## config.mk

```make
export PLATFORM = ihp-sg13g2
export DESIGN_NAME = if_fetch_stage_flat
export DESIGN_NICKNAME = d
export VERILOG_FILES = /design/src/rtl/if_fetch_stage_if.sv /design/src/rtl/if_fetch_stage.sv /design/src/flat_wrapper.sv
export SDC_FILE = /design/constraint.sdc
export NUM_CORES = 1
export LEC_CHECK = 0
export ABC_AREA = 1
export BUFFER_PORTS_ARGS = -buffer_cell sg13g2_buf_4
export CAP_MARGIN = 20
export CORE_ASPECT_RATIO = 0.8
export CORE_MARGIN = 30
export CORE_UTILIZATION = 30
export DETAILED_ROUTE_END_ITERATION = 8
export PLACE_DENSITY = 0.57
export SLEW_MARGIN = 20
export SYNTH_ARGS = -nofsm -noshare
export SYNTH_HDL_FRONTEND = slang
export SYNTH_SLANG_ARGS = --single-unit
```

## constraint.sdc

```tcl
create_clock -name clk -period 2.9 [get_ports clk]
set_input_delay 0.58 -clock clk [delete_from_list [all_inputs] [get_ports clk]]
set_output_delay 0.58 -clock clk [all_outputs]
set_load 0.1 [all_outputs]
```

## src/rtl/if_fetch_stage_if.sv

```systemverilog
// Fetch-stage bus: ID-stage control in, instruction ROM port, IF/ID register out.
// master = the fetch stage, slave = the surrounding pipeline / ROM.
interface if_fetch_stage_if;
  logic        stall;
  logic        branch_taken;
  logic [31:0] branch_target;
  logic        jump;
  logic [25:0] jump_index;
  logic        jr;
  logic [31:0] jr_target;
  logic [31:0] imem_addr;
  logic [31:0] imem_instr;
  logic [31:0] id_instr;
  logic [31:0] id_pc_plus4;
  logic        id_valid;
  logic        halted;

  modport master (
    input  stall, branch_taken, branch_target, jump, jump_index, jr, jr_target,
    input  imem_instr,
    output imem_addr, id_instr, id_pc_plus4, id_valid, halted
  );

  modport slave (
    output stall, branch_taken, branch_target, jump, jump_index, jr, jr_target,
    output imem_instr,
    input  imem_addr, id_instr, id_pc_plus4, id_valid, halted
  );
endinterface

```

## src/rtl/if_fetch_stage.sv

```systemverilog
// Instruction-fetch stage: owns the PC, drives the ROM address and captures the
// returned word into the IF/ID register. Handles ID stall and redirects
// (branch > j > jr) with flush.
// Optional macro FETCH_HALT_DETECT_EN: detect a jump-to-self in IF/ID and park
// the stage in HALT until reset.
module if_fetch_stage #(
  parameter logic [31:0] RESET_PC = 32'h0000_0000
) (
  input  logic             clk,
  input  logic             reset,
  if_fetch_stage_if.master bus
);

`ifdef FETCH_HALT_DETECT_EN
  typedef enum logic {RUN, HALT} state_t;
`else
  typedef enum logic {RUN} state_t;
`endif

  state_t      state_q, state_d;
  logic [31:0] pc_q, pc_d;
  logic [31:0] instr_q, instr_d;
  logic [31:0] pp4_q, pp4_d;
  logic        valid_q, valid_d;
  logic [31:0] pc_plus4;
  logic [31:0] redirect_target;
  logic        redirect;
`ifdef FETCH_HALT_DETECT_EN
  logic        halted_q, halted_d;
  logic [31:0] self_target;
  logic        halt_hit;
`endif

  // Next-state and next-PC selection for the fetch FSM.
  always_comb begin
    // NOTE: every variable gets a default first so no path leaves one unassigned (no latches).
    state_d  = state_q;
    pc_d     = pc_q;
    instr_d  = instr_q;
    pp4_d    = pp4_q;
    valid_d  = valid_q;
    pc_plus4 = pc_q + 32'd4;
    redirect = bus.branch_taken | bus.jump | bus.jr;

    if (bus.branch_taken)
      redirect_target = bus.branch_target & ~32'h3;
    else if (bus.jump)
      redirect_target = {pp4_q[31:28], bus.jump_index, 2'b00};
    else
      redirect_target = bus.jr_target & ~32'h3;

`ifdef FETCH_HALT_DETECT_EN
    halted_d    = halted_q;
    self_target = {pp4_q[31:28], instr_q[25:0], 2'b00};
    halt_hit    = valid_q && !bus.stall && (instr_q[31:26] == 6'h02)
                  && (self_target == pp4_q - 32'd4);
`endif

    case (state_q)
      RUN: begin
`ifdef FETCH_HALT_DETECT_EN
        if (halt_hit) begin
          // Jump-to-self in ID: park at the target with the pipe flushed.
          state_d  = HALT;
          halted_d = 1'b1;
          pc_d     = self_target;
          instr_d  = 32'h0;
          pp4_d    = 32'h0;
          valid_d  = 1'b0;
        end else
`endif
        if (redirect) begin
          // Redirect wins over stall; the wrong-path fetch is squashed.
          pc_d    = redirect_target;
          instr_d = 32'h0;
          pp4_d   = 32'h0;
          valid_d = 1'b0;
        end else if (!bus.stall) begin
          pc_d    = pc_plus4;
          instr_d = bus.imem_instr;
          pp4_d   = pc_plus4;
          valid_d = 1'b1;
        end
      end
`ifdef FETCH_HALT_DETECT_EN
      HALT: begin
        // Frozen: all inputs other than reset are ignored.
        instr_d = 32'h0;
        valid_d = 1'b0;
      end
`endif
      default: ;
    endcase
  end

  // State, PC and IF/ID registers with synchronous active-low reset.
  always_ff @(posedge clk) begin
    // NOTE: non-blocking assignments so every register samples pre-edge values.
    if (!reset) begin
      state_q <= RUN;
      pc_q    <= RESET_PC;
      instr_q <= 32'h0;
      pp4_q   <= 32'h0;
      valid_q <= 1'b0;
`ifdef FETCH_HALT_DETECT_EN
      halted_q <= 1'b0;
`endif
    end else begin
      state_q <= state_d;
      pc_q    <= pc_d;
      instr_q <= instr_d;
      pp4_q   <= pp4_d;
      valid_q <= valid_d;
`ifdef FETCH_HALT_DETECT_EN
      halted_q <= halted_d;
`endif
    end
  end

  assign bus.imem_addr   = pc_q;
  assign bus.id_instr    = instr_q;
  assign bus.id_pc_plus4 = pp4_q;
  assign bus.id_valid    = valid_q;
`ifdef FETCH_HALT_DETECT_EN
  assign bus.halted      = halted_q;
`else
  assign bus.halted      = 1'b0;
`endif

endmodule

```

## src/flat_wrapper.sv

```systemverilog
// flat-port wrapper written by rule: the top's interface ports become plain ports
module if_fetch_stage_flat 
#(
  parameter logic [31:0] RESET_PC = 32'h0000_0000
)
  (clk, reset, bus_stall, bus_branch_taken, bus_branch_target, bus_jump, bus_jump_index, bus_jr, bus_jr_target, bus_imem_instr, bus_imem_addr, bus_id_instr, bus_id_pc_plus4, bus_id_valid, bus_halted);
  if_fetch_stage_if bus_i ();
  input  logic clk;
  input  logic reset;
  input wire logic [$bits(bus_i.stall)-1:0] bus_stall;
  input wire logic [$bits(bus_i.branch_taken)-1:0] bus_branch_taken;
  input wire logic [$bits(bus_i.branch_target)-1:0] bus_branch_target;
  input wire logic [$bits(bus_i.jump)-1:0] bus_jump;
  input wire logic [$bits(bus_i.jump_index)-1:0] bus_jump_index;
  input wire logic [$bits(bus_i.jr)-1:0] bus_jr;
  input wire logic [$bits(bus_i.jr_target)-1:0] bus_jr_target;
  input wire logic [$bits(bus_i.imem_instr)-1:0] bus_imem_instr;
  output wire logic [$bits(bus_i.imem_addr)-1:0] bus_imem_addr;
  output wire logic [$bits(bus_i.id_instr)-1:0] bus_id_instr;
  output wire logic [$bits(bus_i.id_pc_plus4)-1:0] bus_id_pc_plus4;
  output wire logic [$bits(bus_i.id_valid)-1:0] bus_id_valid;
  output wire logic [$bits(bus_i.halted)-1:0] bus_halted;
  assign bus_i.stall = bus_stall;
  assign bus_i.branch_taken = bus_branch_taken;
  assign bus_i.branch_target = bus_branch_target;
  assign bus_i.jump = bus_jump;
  assign bus_i.jump_index = bus_jump_index;
  assign bus_i.jr = bus_jr;
  assign bus_i.jr_target = bus_jr_target;
  assign bus_i.imem_instr = bus_imem_instr;
  assign bus_imem_addr = bus_i.imem_addr;
  assign bus_id_instr = bus_i.id_instr;
  assign bus_id_pc_plus4 = bus_i.id_pc_plus4;
  assign bus_id_valid = bus_i.id_valid;
  assign bus_halted = bus_i.halted;
  if_fetch_stage #(.RESET_PC(RESET_PC)) u_core (.clk(clk), .reset(reset), .bus(bus_i));
endmodule
```

==> results of run 1 <==
-- final cells by class --
cell class	count	area, sq um	share of cell area [%]
tie	98	711.2	5.187
sequential	93	4556	33.23
multi-input combinational	403	3807	27.76
inverter	43	248.6	1.813
clock inverter	3	16.33	0.1191
timing repair buffer	282	3623	26.43
clock buffer	17	749.3	5.465
-- cells in the mapped netlist, drive strengths merged --
| cell | number |
|---|---|
| dfrbpq | 93 |
| nor2 | 82 |
| o21ai | 70 |
| a21oi | 57 |
| buf | 47 |
| nand2 | 46 |
| inv | 43 |
| a22oi | 42 |
| nand2b | 27 |
| nor3 | 16 |
| nand3 | 15 |
| mux2 | 14 |
| a221oi | 13 |
| a21o | 11 |
| nand4 | 5 |
| and2 | 3 |
| nand3b | 1 |
| nor2b | 1 |
| tiehi | 1 |
| tielo | 1 |
-- stage by stage --
step | cell area (sq um) | hold slack [ns] | std cells
after floorplan | 9671 | 0.5591 | 684
after global placement | 12920 | 0.2998 | 917
after global routing | 13710 | 0.3244 | 939
after CTS | 13690 | 0.3111 | 937
final | 13710 | 0.3087 | 939
after detailed placement | 12920 | 0.3019 | 917
-- cell usage in the layout, fill, tap and decap left out --
master / n
sg13g2_tiehi: 93
sg13g2_nor2b_1: 1
sg13g2_buf_16: 16
sg13g2_buf_1: 64
sg13g2_a22oi_1: 42
sg13g2_inv_2: 1
sg13g2_nor2_2: 1
sg13g2_buf_4: 217
sg13g2_nand4_1: 5
sg13g2_nand3_1: 15
sg13g2_dfrbpq_1: 93
sg13g2_buf_8: 1
sg13g2_inv_1: 44
sg13g2_inv_8: 1
sg13g2_mux2_1: 14
sg13g2_nand2b_2: 1
sg13g2_nand2b_1: 26
sg13g2_nand2_2: 3
sg13g2_nand2_1: 43
sg13g2_nor3_1: 11
sg13g2_a21oi_1: 57
sg13g2_buf_2: 1
sg13g2_a21o_1: 11
sg13g2_nor3_2: 5
sg13g2_tielo: 5
sg13g2_and2_1: 3
sg13g2_a221oi_1: 13
sg13g2_o21ai_1: 70
sg13g2_nand3b_1: 1
sg13g2_nor2_1: 81
-- power breakdown --
| part | total [mW] | switching (mW) | internal [mW] |
|---|---|---|---|
| logic | 0.488 | 0.306 | 0.182 |
| registers | 1.82 | 0.0280 | 1.79 |
| clock network | 1.23 | 0.399 | 0.828 |
| total | 3.53 | 0.733 | 2.80 |
-- routing by layer --
metal / share of wire (%) / track usage, % / vias to the layer above
Metal5: 0 / 0 / -
Metal4: 0.60 / 0 / 0
Metal3: 47 / 12.05 / 31
Metal2: 52 / 15.97 / 2171
Metal1: - / - / 2702
-- registers in the layout, summed over array words and instances (netlist names) --
| register | count |
|---|---|
| u_core.bus.imem_addr | 30 |
| u_core.bus.id_valid | 1 |
| u_core.bus.id_pc_plus4 | 30 |
| u_core.bus.id_instr | 32 |
-- logic make-up (layout without fill, tap and decap cells) --
kind of cell           Yosys count  after routing  share of synthesized area (%)
AND/OR/NAND/NOR                196            196                          18.00
buffers and inverters           90            345                          6.653
AO/OA/AOI/OAI                  193            193                          21.58
multiplexers                    14             14                          2.831
other                            2             98                         0.1618
flip-flops                      93             93                          50.78
-- worst max path at each step --
stage,startpoint,to,slack (ns),cells past startpoint
2_1_floorplan,u_core.bus.imem_addr[3]$_SDFFE_PN0P_,u_core.bus.id_pc_plus4[31]$_SDFFE_PN0P_,0.27,14
3_3_place_gp,u_core.bus.imem_addr[4]$_SDFFE_PN0P_,u_core.bus.imem_addr[31]$_SDFFE_PN0P_,0.23,15
3_5_place_dp,u_core.bus.imem_addr[4]$_SDFFE_PN0P_,u_core.bus.id_pc_plus4[31]$_SDFFE_PN0P_,0.15,15
4_1_cts,u_core.bus.imem_addr[4]$_SDFFE_PN0P_,u_core.bus.id_pc_plus4[31]$_SDFFE_PN0P_,0.11,15
5_1_grt,u_core.bus.imem_addr[4]$_SDFFE_PN0P_,u_core.bus.id_pc_plus4[31]$_SDFFE_PN0P_,0.02,16
6_report,u_core.bus.imem_addr[3]$_SDFFE_PN0P_,u_core.bus.imem_addr[30]$_SDFFE_PN0P_,0.33,15
-- worst max-delay path: cells and delay by family, from the launching register on --
| family | cells | cell delay (ns) |
|---|---|---|
| simple gates | 11 | 1.72 |
| buf+inv | 2 | 0.26 |
| compound gates | 2 | 0.24 |
| flops | 1 | 0.21 |
-- what timing repair did --
action                                 in CTS  in global routing
setup buffers                               0                  2
setup endpoints to repair                   0                 12
endpoints found under the hold margin       0                  0
==> tab_implementation.tex, run 1 <==
\begin{tabular}{lr}
\hline
Metric & Value \\
\hline
\multicolumn{2}{l}{\textbf{Global route}} \\
\quad Pin count of the biggest net entering global routing & 17 \\
\quad Number of global-route vias before repair & between 5000 and 6000 \\
\quad Total global routing overflow & 0 \\
\quad Global-route wire length before repair & between 40000 and 50000 um \\
\quad Number of antenna violations at the first check in global routing & 0 \\
\quad Total global-route track usage & approximately 6.9\% \\
\multicolumn{2}{l}{\textbf{Clock network}} \\
\quad Count of instances resized after the clock tree is built & 0 \\
\quad Maximum number of buffers from clock root to sink & 2 \\
\quad Root Buffer Master & sg13g2\_buf\_8 \\
\quad Skew-Pair Late Insertion Delay & 0.30 ns \\
\quad Clock tree from TritonCTS & done \\
\quad Maximum level of the CTS H-tree & 4 \\
\quad Number of clock buffers inserted by TritonCTS & 17 \\
\quad Clock slew at the register clock pins of the worst setup and hold paths & 0.03 ns \\
\quad Clock sink count & 93 \\
\quad Hold Buf Count CTS & 0 \\
\multicolumn{2}{l}{\textbf{Timing}} \\
\quad Worst slew pin tran & about 0.33 ns \\
\quad Total negative setup slack & 0 ns \\
\quad Max-fanout violation count & 1 \\
\quad Final worst path period need & between 2 and 3 ns \\
\quad Unrepaired setup endpoints after global routing & no \\
\quad Maximum frequency from static timing analysis & just under 400 MHz \\
\quad Fin. max-slew vios & 0 \\
\quad Slack of the critical path & approximately 0.33 ns \\
\quad Max-Slew Margin vs Limit & 86.67\% \\
\quad Number of setup violations in the final report & 0 \\
\quad Share of the clock period used by the worst path after layout & around nine tenths \\
\quad Final Hold Vio Count & 0 \\
\quad Setup Skew & about 0.0031 ns \\
\multicolumn{2}{l}{\textbf{Hold path}} \\
\quad Hold path start & u\_core.bus.id\_pc\_plus4[12]\$\_SDFFE\_PN0P\_ \\
\quad Instance count along the most critical hold path & 2 \\
\quad End point of the worst hold path & u\_core.bus.id\_pc\_plus4[12]\$\_SDFFE\_PN0P\_ \\
\quad Worst Hold Class & reg -> reg \\
\multicolumn{2}{l}{\textbf{Routing}} \\
\quad DRC violation count after routing & 0 \\
\quad Metal4 WL post-DR & 171 um \\
\quad Total number of vias & between 4000 and 5000 \\
\quad Count of nets left with antenna violations after detail routing & 0 \\
\quad WL Metal3 & approximately 13000 um \\
\quad Per-cell via count in the routed design & 5.223 \\
\quad Post-DR wirelength/cell & 30.38 um \\
\quad Total routed wirelength & around 29000 um \\
\quad Number of DRC violations after detailed-routing iteration 0 & 171 \\
\quad Metal2 routed wirelength after detailed routing & 14890 um \\
\quad Number of iterations in the first detailed-routing pass & 4 \\
\multicolumn{2}{l}{\textbf{Floorplan}} \\
\quad Die Width & about 250 um \\
\quad TAP cells & 0 \\
\quad Die area & approximately 0.054 sq mm \\
\quad Core region area & between 0.02 and 0.03 sq mm \\
\quad DIE HEIGHT & 214.7 um \\
\quad Number of primary I/O pins & between 200 and 250 \\
\quad Effective utilization at floorplan & between 30\% and 40\% \\
\quad Std cell rows & 40 \\
\multicolumn{2}{l}{\textbf{Logic synthesis}} \\
\quad Flip-flop and latch count after synthesis & between 90 and 100 \\
\quad Cell types with the largest area share after synthesis & sg13g2\_dfrbpq\_1 (51\%), sg13g2\_o21ai\_1 (7.1\%), sg13g2\_nor2\_1 (6.6\%) \\
\quad Mean instance size in the synthesized netlist & about 15 sq um \\
\quad Synth top area share & between 50\% and 60\% \\
\quad Gate Count Post-Synth & slightly below 600 \\
\quad Yosys warnings & 1 \\
\quad Number of different library cells in the post-synthesis netlist & 27 \\
\quad Cell area after technology mapping & approximately 0.009 sq mm \\
\quad Sequential-to-total area share from yosys stat & between 50 and 60\% \\
\quad Yosys top cell by area & sg13g2\_dfrbpq\_1 \\
\multicolumn{2}{l}{\textbf{Critical path}} \\
\quad Worst R2R Path Depth & 15 \\
\quad Sort of element at the start of the critical path & flip-flop \\
\quad Critical Path Max Stage Delay & approximately 0.22 ns \\
\quad Critical Path Sink Type & flip-flop \\
\quad CP cell instances & nand2\_2, nor3\_2, nand4\_1, buf\_2, nor3\_2, nand4\_1, nor3\_2, nand4\_1, nor3\_2, nand4\_1, buf\_4, nor3\_2, nand3\_1, a21oi\_1, a21oi\_1 \\
\quad CP arrival & 2.75 ns \\
\quad Data required time at the worst endpoint & around 3 ns \\
\quad Start-to-end type of the worst setup path & reg -> reg \\
\quad Flop-to-flop setup slack & roughly 0.33 ns \\
\quad Endpoint of the lowest-slack register-to-register path & u\_core.bus.imem\_addr[30]\$\_SDFFE\_PN0P\_ \\
\quad Most frequent CP cell & sg13g2\_nor3\_2 \\
\quad Slowest cell on the critical path & sg13g2\_nand4\_1 \\
\quad Reg-to-Reg Start & u\_core.bus.imem\_addr[3]\$\_SDFFE\_PN0P\_ \\
\quad Peak fanout along the critical path & 5 \\
\multicolumn{2}{l}{\textbf{Finish}} \\
\quad Layout Area Growth over Synthesis & 52.79\% \\
\quad Final cell utilization of the core & between 40\% and 50\% \\
\quad \# nets final & $\sim$1100 \\
\quad Fillcell total & about 1800 \\
\quad Share of cells above drive strength 1 & about a quarter \\
\quad Antenna fix cells & 0 \\
\multicolumn{2}{l}{\textbf{Placed design}} \\
\quad Count of input and output buffers & approximately 220 \\
\quad Post-place setup slack & 0.1522 ns \\
\quad Final weighted congestion in routability-driven placement & about 0.57 \\
\quad Placed wire-length estimate & between 20000 and 25000 um \\
\multicolumn{2}{l}{\textbf{Run status}} \\
\quad Violated checks & fanout limit \\
\quad Status & complete, but fails checks \\
\multicolumn{2}{l}{\textbf{Pwr}} \\
\quad Maximum vdd ir drop & $\sim$4.6 mV \\
\quad Total power divided by cell area & 257.6 mW/mm\^{}2 \\
\quad Post-route total power & between 3 and 4 mW \\
\quad Static leakage & between 1000 and 1500 nW \\
\multicolumn{2}{l}{\textbf{Run}} \\
\quad Max\_cap viols & 0 \\
\hline
\end{tabular}
No activity file was read; power rests on OpenSTA's default activity.
==> run 2: changes to the inputs <==
--- a/config.mk
+++ b/config.mk
@@ -5,14 +5,13 @@
 export SDC_FILE = /design/constraint.sdc
 export NUM_CORES = 1
 export LEC_CHECK = 0
-export ABC_AREA = 1
 export BUFFER_PORTS_ARGS = -buffer_cell sg13g2_buf_4
 export CAP_MARGIN = 20
 export CORE_ASPECT_RATIO = 0.8
 export CORE_MARGIN = 30
 export CORE_UTILIZATION = 30
 export DETAILED_ROUTE_END_ITERATION = 8
-export PLACE_DENSITY = 0.57
+export PLACE_DENSITY = 0.56
 export SLEW_MARGIN = 20
 export SYNTH_ARGS = -nofsm -noshare
 export SYNTH_HDL_FRONTEND = slang
==> run 2 against run 1 <==
Compared with the run above: the run still ends with fanout limit unresolved; setup slack gained 0.82 ns; largest cell class is now multi-input combinational cells; combinational power shrank 4%; sequential power is essentially flat; largest power group unchanged; maximum frequency grew 47%; register-to-register slack gained 0.86 ns; clock skew grew 0.0046 ns; clock-buffer cell count is the same; non-clock buffer count grew 3; critical path type is now in -> reg; flip-flop and latch count is the same; final area grew 7.3%.
==> tab_implementation.tex, run 2 <==
\begin{tabular}{lr}
\hline
Metric & Value \\
\hline
\multicolumn{2}{l}{\textbf{Run status}} \\
\quad Status & complete, but fails checks \\
\quad Violated checks & fanout limit \\
\multicolumn{2}{l}{\textbf{Timing}} \\
\quad Setup Skew & slightly below 0.008 ns \\
\quad Max-Slew Margin vs Limit & 82.01\% \\
\quad Unrepaired setup endpoints after global routing & no \\
\quad Share of the clock period used by the worst path after layout & between 60 and 70\% \\
\quad Number of setup violations in the final report & 0 \\
\quad Maximum frequency from static timing analysis & 569.6 MHz \\
\quad Final worst path period need & roughly 1.8 ns \\
\quad Total negative setup slack & 0 ns \\
\quad Final Hold Vio Count & 0 \\
\quad Worst slew pin tran & between 0.4 and 0.5 ns \\
\quad Fin. max-slew vios & 0 \\
\quad Slack of the critical path & 1.144 ns \\
\quad Max-fanout violation count & 1 \\
\multicolumn{2}{l}{\textbf{Critical path}} \\
\quad Start-to-end type of the worst setup path & in -> reg \\
\quad Most frequent CP cell & sg13g2\_buf\_1 \\
\quad Critical Path Max Stage Delay & around 0.25 ns \\
\quad Slowest cell on the critical path & sg13g2\_buf\_1 \\
\quad Capture point of the critical path & u\_core.bus.imem\_addr[9]\$\_SDFFE\_PN0P\_ \\
\quad Peak fanout along the critical path & 8 \\
\quad CP arrival & $\sim$1.9 ns \\
\quad Start point of the critical path & bus\_branch\_taken \\
\quad Flop-to-flop setup slack & between 1 and 1.5 ns \\
\quad Sort of element at the start of the critical path & primary input \\
\quad Data required time at the worst endpoint & 3.08 ns \\
\quad Worst R2R Path Depth & 7 \\
\quad Critical Path Sink Type & flip-flop \\
\quad Endpoint of the lowest-slack register-to-register path & u\_core.bus.imem\_addr[31]\$\_SDFFE\_PN0P\_ \\
\quad Gate family responsible for the most delay along the worst path & buffers and inverters \\
\quad Reg-to-Reg Start & u\_core.bus.imem\_addr[3]\$\_SDFFE\_PN0P\_ \\
\quad CP cell instances & buf\_4, buf\_1, buf\_1, buf\_1, buf\_1, buf\_1, a21oi\_1, a221oi\_1, and2\_1 \\
\quad Buffers plus inverters on the worst setup path & 6 \\
\quad Number of cells on the critical path & 9 \\
\multicolumn{2}{l}{\textbf{Logic synthesis}} \\
\quad Gate Count Post-Synth & about 690 \\
\quad Cell types with the largest area share after synthesis & sg13g2\_dfrbpq\_1 (45\%), sg13g2\_a21oi\_1 (7.5\%), sg13g2\_o21ai\_1 (5.5\%) \\
\quad Yosys top cell by area & sg13g2\_dfrbpq\_1 \\
\quad Synth top area share & between 40\% and 50\% \\
\quad Yosys warnings & 1 \\
\quad Main synth FF type & sg13g2\_dfrbpq\_1 \\
\quad Most frequent cell after synthesis & sg13g2\_dfrbpq\_1 \\
\quad Leading post-synthesis cells by instance count & sg13g2\_dfrbpq\_1 (93), sg13g2\_a21oi\_1 (84), sg13g2\_nor2\_1 (70) \\
\quad Cell area after technology mapping & about 0.01 sq mm \\
\quad Flip-flop and latch count after synthesis & 93 \\
\quad Number of different library cells in the post-synthesis netlist & 36 \\
\quad Sequential-to-total area share from yosys stat & approximately 45\% \\
\quad Mean instance size in the synthesized netlist & between 10 and 15 sq um \\
\multicolumn{2}{l}{\textbf{Clock network}} \\
\quad Hold Buf Count CTS & 0 \\
\quad Skew-Pair Late Insertion Delay & 0.30 ns \\
\quad Setup fix buffers added after clock tree synthesis & 0 \\
\quad Clock slew at the register clock pins of the worst setup and hold paths & approximately 0.03 ns \\
\quad Number of clock buffers inserted by TritonCTS & 17 \\
\quad Maximum number of buffers from clock root to sink & 2 \\
\quad Clock sink count & 93 \\
\quad Count of instances resized after the clock tree is built & 0 \\
\quad Root Buffer Master & sg13g2\_buf\_8 \\
\quad Clock tree from TritonCTS & done \\
\quad Maximum level of the CTS H-tree & 4 \\
\multicolumn{2}{l}{\textbf{Routing}} \\
\quad Total number of vias & approximately 5500 \\
\quad Number of DRC violations after detailed-routing iteration 0 & $\sim$200 \\
\quad Number of iterations in the first detailed-routing pass & 4 \\
\quad WL Metal3 & 16750 um \\
\quad Top sig layer & Metal5 \\
\quad Total routed wirelength & $\sim$32000 um \\
\quad Per-cell via count in the routed design & around 5.4 \\
\quad Metal4 WL post-DR & around 390 um \\
\quad Count of nets left with antenna violations after detail routing & 0 \\
\quad Post-DR wirelength/cell & between 30 and 40 um \\
\quad DRC violation count after routing & 0 \\
\quad Metal2 routed wirelength after detailed routing & between 10000 and 15000 um \\
\multicolumn{2}{l}{\textbf{Placed design}} \\
\quad Post-place setup slack & 0.8309 ns \\
\quad Post-Place Cell Area & approximately 0.014 sq mm \\
\quad Count of input and output buffers & $\sim$220 \\
\quad Final weighted congestion in routability-driven placement & $\sim$0.61 \\
\quad Placed wire-length estimate & 26760 um \\
\multicolumn{2}{l}{\textbf{Floorplan}} \\
\quad TAP cells & 0 \\
\quad Effective utilization at floorplan & 30.48\% \\
\quad Core region area & between 0.03 and 0.04 sq mm \\
\quad Std cell rows & 43 \\
\quad DIE HEIGHT & between 200 and 250 um \\
\quad Die Width & $\sim$270 um \\
\quad Number of primary I/O pins & around 230 \\
\quad Die area & approximately 0.06 sq mm \\
\multicolumn{2}{l}{\textbf{Finish}} \\
\quad Antenna fix cells & 0 \\
\quad Fillcell total & 2095 \\
\quad \# nets final & between 1000 and 1500 \\
\quad Layout Area Growth over Synthesis & 44.47\% \\
\quad Share of cells above drive strength 1 & between 20\% and 30\% \\
\quad Leading cell types in the layout, fill and taps excluded & sg13g2\_buf\_4 (217), sg13g2\_dfrbpq\_1 (93), sg13g2\_tiehi (93) \\
\quad Leading cell type in the layout, fill and taps excluded & sg13g2\_buf\_4 \\
\quad Final cell utilization of the core & between 40\% and 50\% \\
\quad Number of flip-flops under the largest register name & 32 \\
\quad Summed area of non-filler cells in the final layout & 0.01471 sq mm \\
\multicolumn{2}{l}{\textbf{Pwr}} \\
\quad Portion of total power attributed to combinational logic & approximately 13\% \\
\quad Share of total power in the clock network & a little over a third \\
\quad Internal cell power & approximately 2.8 mW \\
\quad Switching portion of total power & between 20\% and 30\% \\
\quad Maximum vdd ir drop & roughly 9.5 mV \\
\quad Sequential share of power & 51.6\% \\
\quad Static leakage & between 1000 and 1500 nW \\
\quad Total power divided by cell area & 238.8 mW/mm\^{}2 \\
\quad Switching power & a little over 700 uW \\
\multicolumn{2}{l}{\textbf{Global route}} \\
\quad Pin count of the biggest net entering global routing & 17 \\
\quad Number of global-route vias before repair & 6045 \\
\quad Total global routing overflow & 0 \\
\quad Global-route wire length before repair & between 40000 and 50000 um \\
\quad Number of antenna violations at the first check in global routing & 0 \\
\quad Total global-route track usage & 6.998\% \\
\multicolumn{2}{l}{\textbf{Run}} \\
\quad Max\_cap viols & 0 \\
\multicolumn{2}{l}{\textbf{Hold path}} \\
\quad Instance count along the most critical hold path & 2 \\
\quad Worst Hold Class & reg -> reg \\
\hline
\end{tabular}
[run 2: through the flow]
stage / hold slack [ns] / power [mW] / instances
after detailed placement: 0.2815 / 2.298 / 1007
after global placement: 0.2788 / 2.297 / 1007
after floorplan: 0.5324 / 2.106 / 788
after global routing: 0.3096 / 3.634 / 1027
after CTS: 0.2896 / 3.548 / 1027
final: 0.2865 / 3.511 / 1027
[run 2: worst reg2reg max path, delay by kind of cell, from the launching register on]
family	cells	stage delay [ns]
simple gates	3	0.65
buf+inv	2	0.39
flops	1	0.27
xor+xnor	1	0.16
compound gates	1	0.11
[run 2: cells by family (layout without fill, tap and decap cells)]
logic type,count (synthesis),in the layout,share of synthesized area [%]
flops,93,93,44.76
other cells,2,98,0.1426
buf+inv,90,329,7.059
xor+xnor,30,30,4.278
mux,6,6,1.070
simple gates,285,285,24.92
compound gates,186,186,17.76
[run 2: worst min path at each step]
stage	start	endpoint
2_1_floorplan	u_core.bus.id_pc_plus4[11]$_SDFFE_PN0P_	u_core.bus.id_pc_plus4[11]$_SDFFE_PN0P_
3_3_place_gp	u_core.bus.id_pc_plus4[19]$_SDFFE_PN0P_	u_core.bus.id_pc_plus4[19]$_SDFFE_PN0P_
6_report	u_core.bus.id_pc_plus4[20]$_SDFFE_PN0P_	u_core.bus.id_pc_plus4[20]$_SDFFE_PN0P_
5_1_grt	u_core.bus.id_pc_plus4[26]$_SDFFE_PN0P_	u_core.bus.id_pc_plus4[26]$_SDFFE_PN0P_
4_1_cts	u_core.bus.id_pc_plus4[20]$_SDFFE_PN0P_	u_core.bus.id_pc_plus4[20]$_SDFFE_PN0P_
3_5_place_dp	u_core.bus.id_pc_plus4[20]$_SDFFE_PN0P_	u_core.bus.id_pc_plus4[20]$_SDFFE_PN0P_
[run 2: cell type report]
type,instances,area (sq um),share of cell area (%)
clock inverter,3,16.33,0.1110
clock buffer,17,749.3,5.096
sequential,93,4556,30.98
timing repair buffer,285,3645,24.79
tie,98,711.2,4.837
inverter,24,137.9,0.9377
multi-input combinational,507,4890,33.25
[run 2: routing by layer]
| metal | global-route usage (%) | vias to the layer above |
|---|---|---|
| Metal3 | 13.55 | 62 |
| Metal1 | - | 3027 |
| Metal2 | 14.44 | 2423 |
| Metal4 | 0 | 4 |
| Metal5 | 0 | - |
[run 2: power groups by stage]
stage	Clock [mW]	Sequential (mW)	Combinational [mW]
CTS	1.26	1.81	0.473
global placement	0	1.83	0.471
detailed placement	0	1.83	0.471
floorplan	0	1.93	0.173
global route	1.31	1.81	0.508
finish	1.23	1.81	0.470
==> run 3: changes to the inputs <==
==> constraint.sdc (replaced) <==
create_clock -name clk -period 1.7 [get_ports clk]
set_input_delay 0.34 -clock clk [delete_from_list [all_inputs] [get_ports clk]]
set_output_delay 0.34 -clock clk [all_outputs]
set_load 0.1 [all_outputs]
==> run 3 against run 2 <==
Compared with the run above: the flow still finishes with violations (fanout limit); hold slack got worse by 0.073 ns; critical path type is now reg -> reg; final cell count rose by 1.4%; setup slack got worse by 1.0 ns; highest routed layer unchanged.
==> tab_implementation.tex, run 3 (synthesis gave the netlist of run 2 again) <==
\begin{tabular}{lr}
\hline
Metric & Value \\
\hline
\multicolumn{2}{l}{\textbf{Global route}} \\
\quad Global-route wire length before repair & roughly 46000 um \\
\quad Number of antenna violations at the first check in global routing & 0 \\
\quad Number of global-route vias before repair & between 5000 and 6000 \\
\quad Total global routing overflow & 0 \\
\quad Pin count of the biggest net entering global routing & 17 \\
\quad Total global-route track usage & $\sim$7\% \\
\multicolumn{2}{l}{\textbf{Clock network}} \\
\quad Clock tree from TritonCTS & done \\
\quad Clock sink count & 93 \\
\quad Root Buffer Master & sg13g2\_buf\_8 \\
\quad Number of clock buffers inserted by TritonCTS & 17 \\
\quad Skew-Pair Late Insertion Delay & $\sim$0.3 ns \\
\quad Clock slew at the register clock pins of the worst setup and hold paths & 0.03 ns \\
\quad Setup fix buffers added after clock tree synthesis & 0 \\
\quad Count of instances resized after the clock tree is built & 0 \\
\quad Hold Buf Count CTS & 0 \\
\quad Maximum number of buffers from clock root to sink & 2 \\
\quad Maximum level of the CTS H-tree & 4 \\
\multicolumn{2}{l}{\textbf{Finish}} \\
\quad Fillcell total & roughly 2100 \\
\quad Share of cells above drive strength 1 & between 20 and 25\% \\
\quad Leading cell type in the layout, fill and taps excluded & sg13g2\_buf\_4 \\
\quad Flip-flop and latch area & about 0.0046 sq mm \\
\quad Summed area of non-filler cells in the final layout & 0.01483 sq mm \\
\quad Layout Area Growth over Synthesis & 45.70\% \\
\quad \# nets final & around 1200 \\
\quad Antenna fix cells & 0 \\
\quad Post-Layout Cell Count & $\sim$1000 \\
\quad Area occupied by multi-input gates & just under 0.005 sq mm \\
\quad Leading cell types in the layout, fill and taps excluded & sg13g2\_buf\_4 (217), sg13g2\_dfrbpq\_1 (93), sg13g2\_tiehi (93) \\
\quad Number of flip-flops under the largest register name & 32 \\
\multicolumn{2}{l}{\textbf{Run status}} \\
\quad Violated checks & fanout limit \\
\quad Status & complete, but fails checks \\
\multicolumn{2}{l}{\textbf{Critical path}} \\
\quad CP arrival & between 1.5 and 2 ns \\
\quad Most frequent CP cell & sg13g2\_nand4\_1 \\
\quad Critical Path Max Stage Delay & slightly below 0.3 ns \\
\quad Sort of element at the start of the critical path & flip-flop \\
\quad CP cell instances & nand4\_1, buf\_1, nor4\_2, nand4\_1, a21o\_1, a221oi\_1 \\
\quad Worst R2R Path Depth & 6 \\
\quad Endpoint of the lowest-slack register-to-register path & u\_core.bus.imem\_addr[23]\$\_SDFFE\_PN0P\_ \\
\quad Data required time at the worst endpoint & 1.86 ns \\
\quad Buffers plus inverters on the worst setup path & 1 \\
\quad Critical Path Sink Type & flip-flop \\
\quad Start-to-end type of the worst setup path & reg -> reg \\
\quad Slowest cell on the critical path & sg13g2\_nand4\_1 \\
\quad Flop-to-flop setup slack & 0.14 ns \\
\quad Gate family responsible for the most delay along the worst path & simple AND/OR/NAND/NOR gates \\
\quad Peak fanout along the critical path & 5 \\
\quad Reg-to-Reg Start & u\_core.bus.imem\_addr[11]\$\_SDFFE\_PN0P\_ \\
\multicolumn{2}{l}{\textbf{Hold path}} \\
\quad Worst Hold Class & in -> reg \\
\quad Hold path start & bus\_imem\_instr[14] \\
\quad End point of the worst hold path & u\_core.bus.id\_instr[14]\$\_SDFFE\_PN0P\_ \\
\quad Instance count along the most critical hold path & 3 \\
\multicolumn{2}{l}{\textbf{Floorplan}} \\
\quad DIE HEIGHT & approximately 220 um \\
\quad Number of primary I/O pins & approximately 230 \\
\quad Effective utilization at floorplan & a little under a third \\
\quad Std cell rows & 43 \\
\quad Die Width & 265.9 um \\
\quad TAP cells & 0 \\
\quad Core region area & 0.03339 sq mm \\
\quad Die area & about 0.06 sq mm \\
\multicolumn{2}{l}{\textbf{Placed design}} \\
\quad Post-place setup slack & between 0.15 and 0.2 ns \\
\quad Count of input and output buffers & between 200 and 250 \\
\quad Placed wire-length estimate & around 27000 um \\
\quad Final weighted congestion in routability-driven placement & just over 0.6 \\
\quad Number of cells after detailed placement & 1021 \\
\quad Post-Place Cell Area & 0.01407 sq mm \\
\multicolumn{2}{l}{\textbf{Pwr}} \\
\quad Total power divided by cell area & just over 400 mW/mm\^{}2 \\
\quad Static leakage & about 1200 nW \\
\quad Maximum vdd ir drop & approximately 13 mV \\
\multicolumn{2}{l}{\textbf{Timing}} \\
\quad Worst Hold Slack & $\sim$0.21 ns \\
\quad Number of setup violations in the final report & 0 \\
\quad Share of the clock period used by the worst path after layout & between 90\% and 100\% \\
\quad Max-fanout violation count & 1 \\
\quad Unrepaired setup endpoints after global routing & no \\
\quad Final Hold Vio Count & 0 \\
\quad Total negative setup slack & 0 ns \\
\quad Maximum frequency from static timing analysis & 641.3 MHz \\
\quad Final worst path period need & 1.559 ns \\
\quad Setup Skew & between 0.015 and 0.02 ns \\
\quad Slack of the critical path & 0.1407 ns \\
\quad Fin. max-slew vios & 0 \\
\quad Worst slew pin tran & roughly 0.4 ns \\
\quad Max-Slew Margin vs Limit & a little over four fifths \\
\multicolumn{2}{l}{\textbf{Run}} \\
\quad Max\_cap viols & 0 \\
\multicolumn{2}{l}{\textbf{Routing}} \\
\quad DRC violation count after routing & 0 \\
\quad Number of DRC violations after detailed-routing iteration 0 & slightly below 200 \\
\quad Count of nets left with antenna violations after detail routing & 0 \\
\quad Total number of vias & about 5600 \\
\quad Post-DR wirelength/cell & between 30 and 40 um \\
\quad Total routed wirelength & roughly 32000 um \\
\quad Number of iterations in the first detailed-routing pass & 4 \\
\quad Per-cell via count in the routed design & between 5 and 6 \\
\hline
\end{tabular}
run 3: cell count changes in the layout (fill, tap and decap cells not counted):
cell,before,now
sg13g2_buf_2,1,5
sg13g2_buf_8,1,2
sg13g2_buf_1,67,76
run 3: cell type report:
type	count	area share, %
multi-input combinational	507	32.97
timing repair buffer	299	25.42
tie	98	4.796
inverter	24	0.9298
clock buffer	17	5.053
clock inverter	3	0.1101
sequential	93	30.72
run 3: worst reg2reg max path: stages, from the launching register on:
cell and delay (ns):
sg13g2_dfrbpq_1 0.24, sg13g2_nand4_1 0.16, sg13g2_buf_1 0.16, sg13g2_nor4_2 0.27, sg13g2_nand4_1 0.29, sg13g2_a21o_1 0.16
sg13g2_a221oi_1 0.14
run 3: worst max path at each step:
stage                                          start                                    end  slack [ns]  cells after the start
6_report       u_core.bus.imem_addr[11]$_SDFFE_PN0P_  u_core.bus.imem_addr[23]$_SDFFE_PN0P_        0.14                      6
5_1_grt        u_core.bus.imem_addr[17]$_SDFFE_PN0P_  u_core.bus.imem_addr[31]$_SDFFE_PN0P_       0.008                      5
4_1_cts        u_core.bus.imem_addr[11]$_SDFFE_PN0P_  u_core.bus.imem_addr[31]$_SDFFE_PN0P_        0.13                      6
3_5_place_dp   u_core.bus.imem_addr[11]$_SDFFE_PN0P_  u_core.bus.imem_addr[31]$_SDFFE_PN0P_        0.16                      6
3_3_place_gp   u_core.bus.imem_addr[11]$_SDFFE_PN0P_  u_core.bus.imem_addr[25]$_SDFFE_PN0P_        0.16                      7
2_1_floorplan   u_core.bus.imem_addr[3]$_SDFFE_PN0P_  u_core.bus.imem_addr[28]$_SDFFE_PN0P_        0.05                      8
run 3: through the flow:
step	util [%]	total power, mW
6_report	44.41	5.991
5_1_grt	44.41	6.206
4_1_cts	44.41	6.057
3_5_place_dp	42.12	3.931
3_3_place_gp	42.12	3.927
2_1_floorplan	-	3.593
run 3: layer usage:
layer / GRT usage (%) / vias to the layer above / wire [um]
Metal3: 13.32 / 55 / 16800
Metal2: 14.84 / 2445 / 14830
Metal5: 0 / - / 9
Metal1: - / 3059 / -
Metal4: 0 / 2 / 361
run 3: where the power goes:
| group | total [mW] | switching, mW | internal (mW) |
|---|---|---|---|
| combinational | 0.816 | 0.501 | 0.315 |
| clock | 2.09 | 0.678 | 1.41 |
| sequential | 3.08 | 0.0472 | 3.04 |
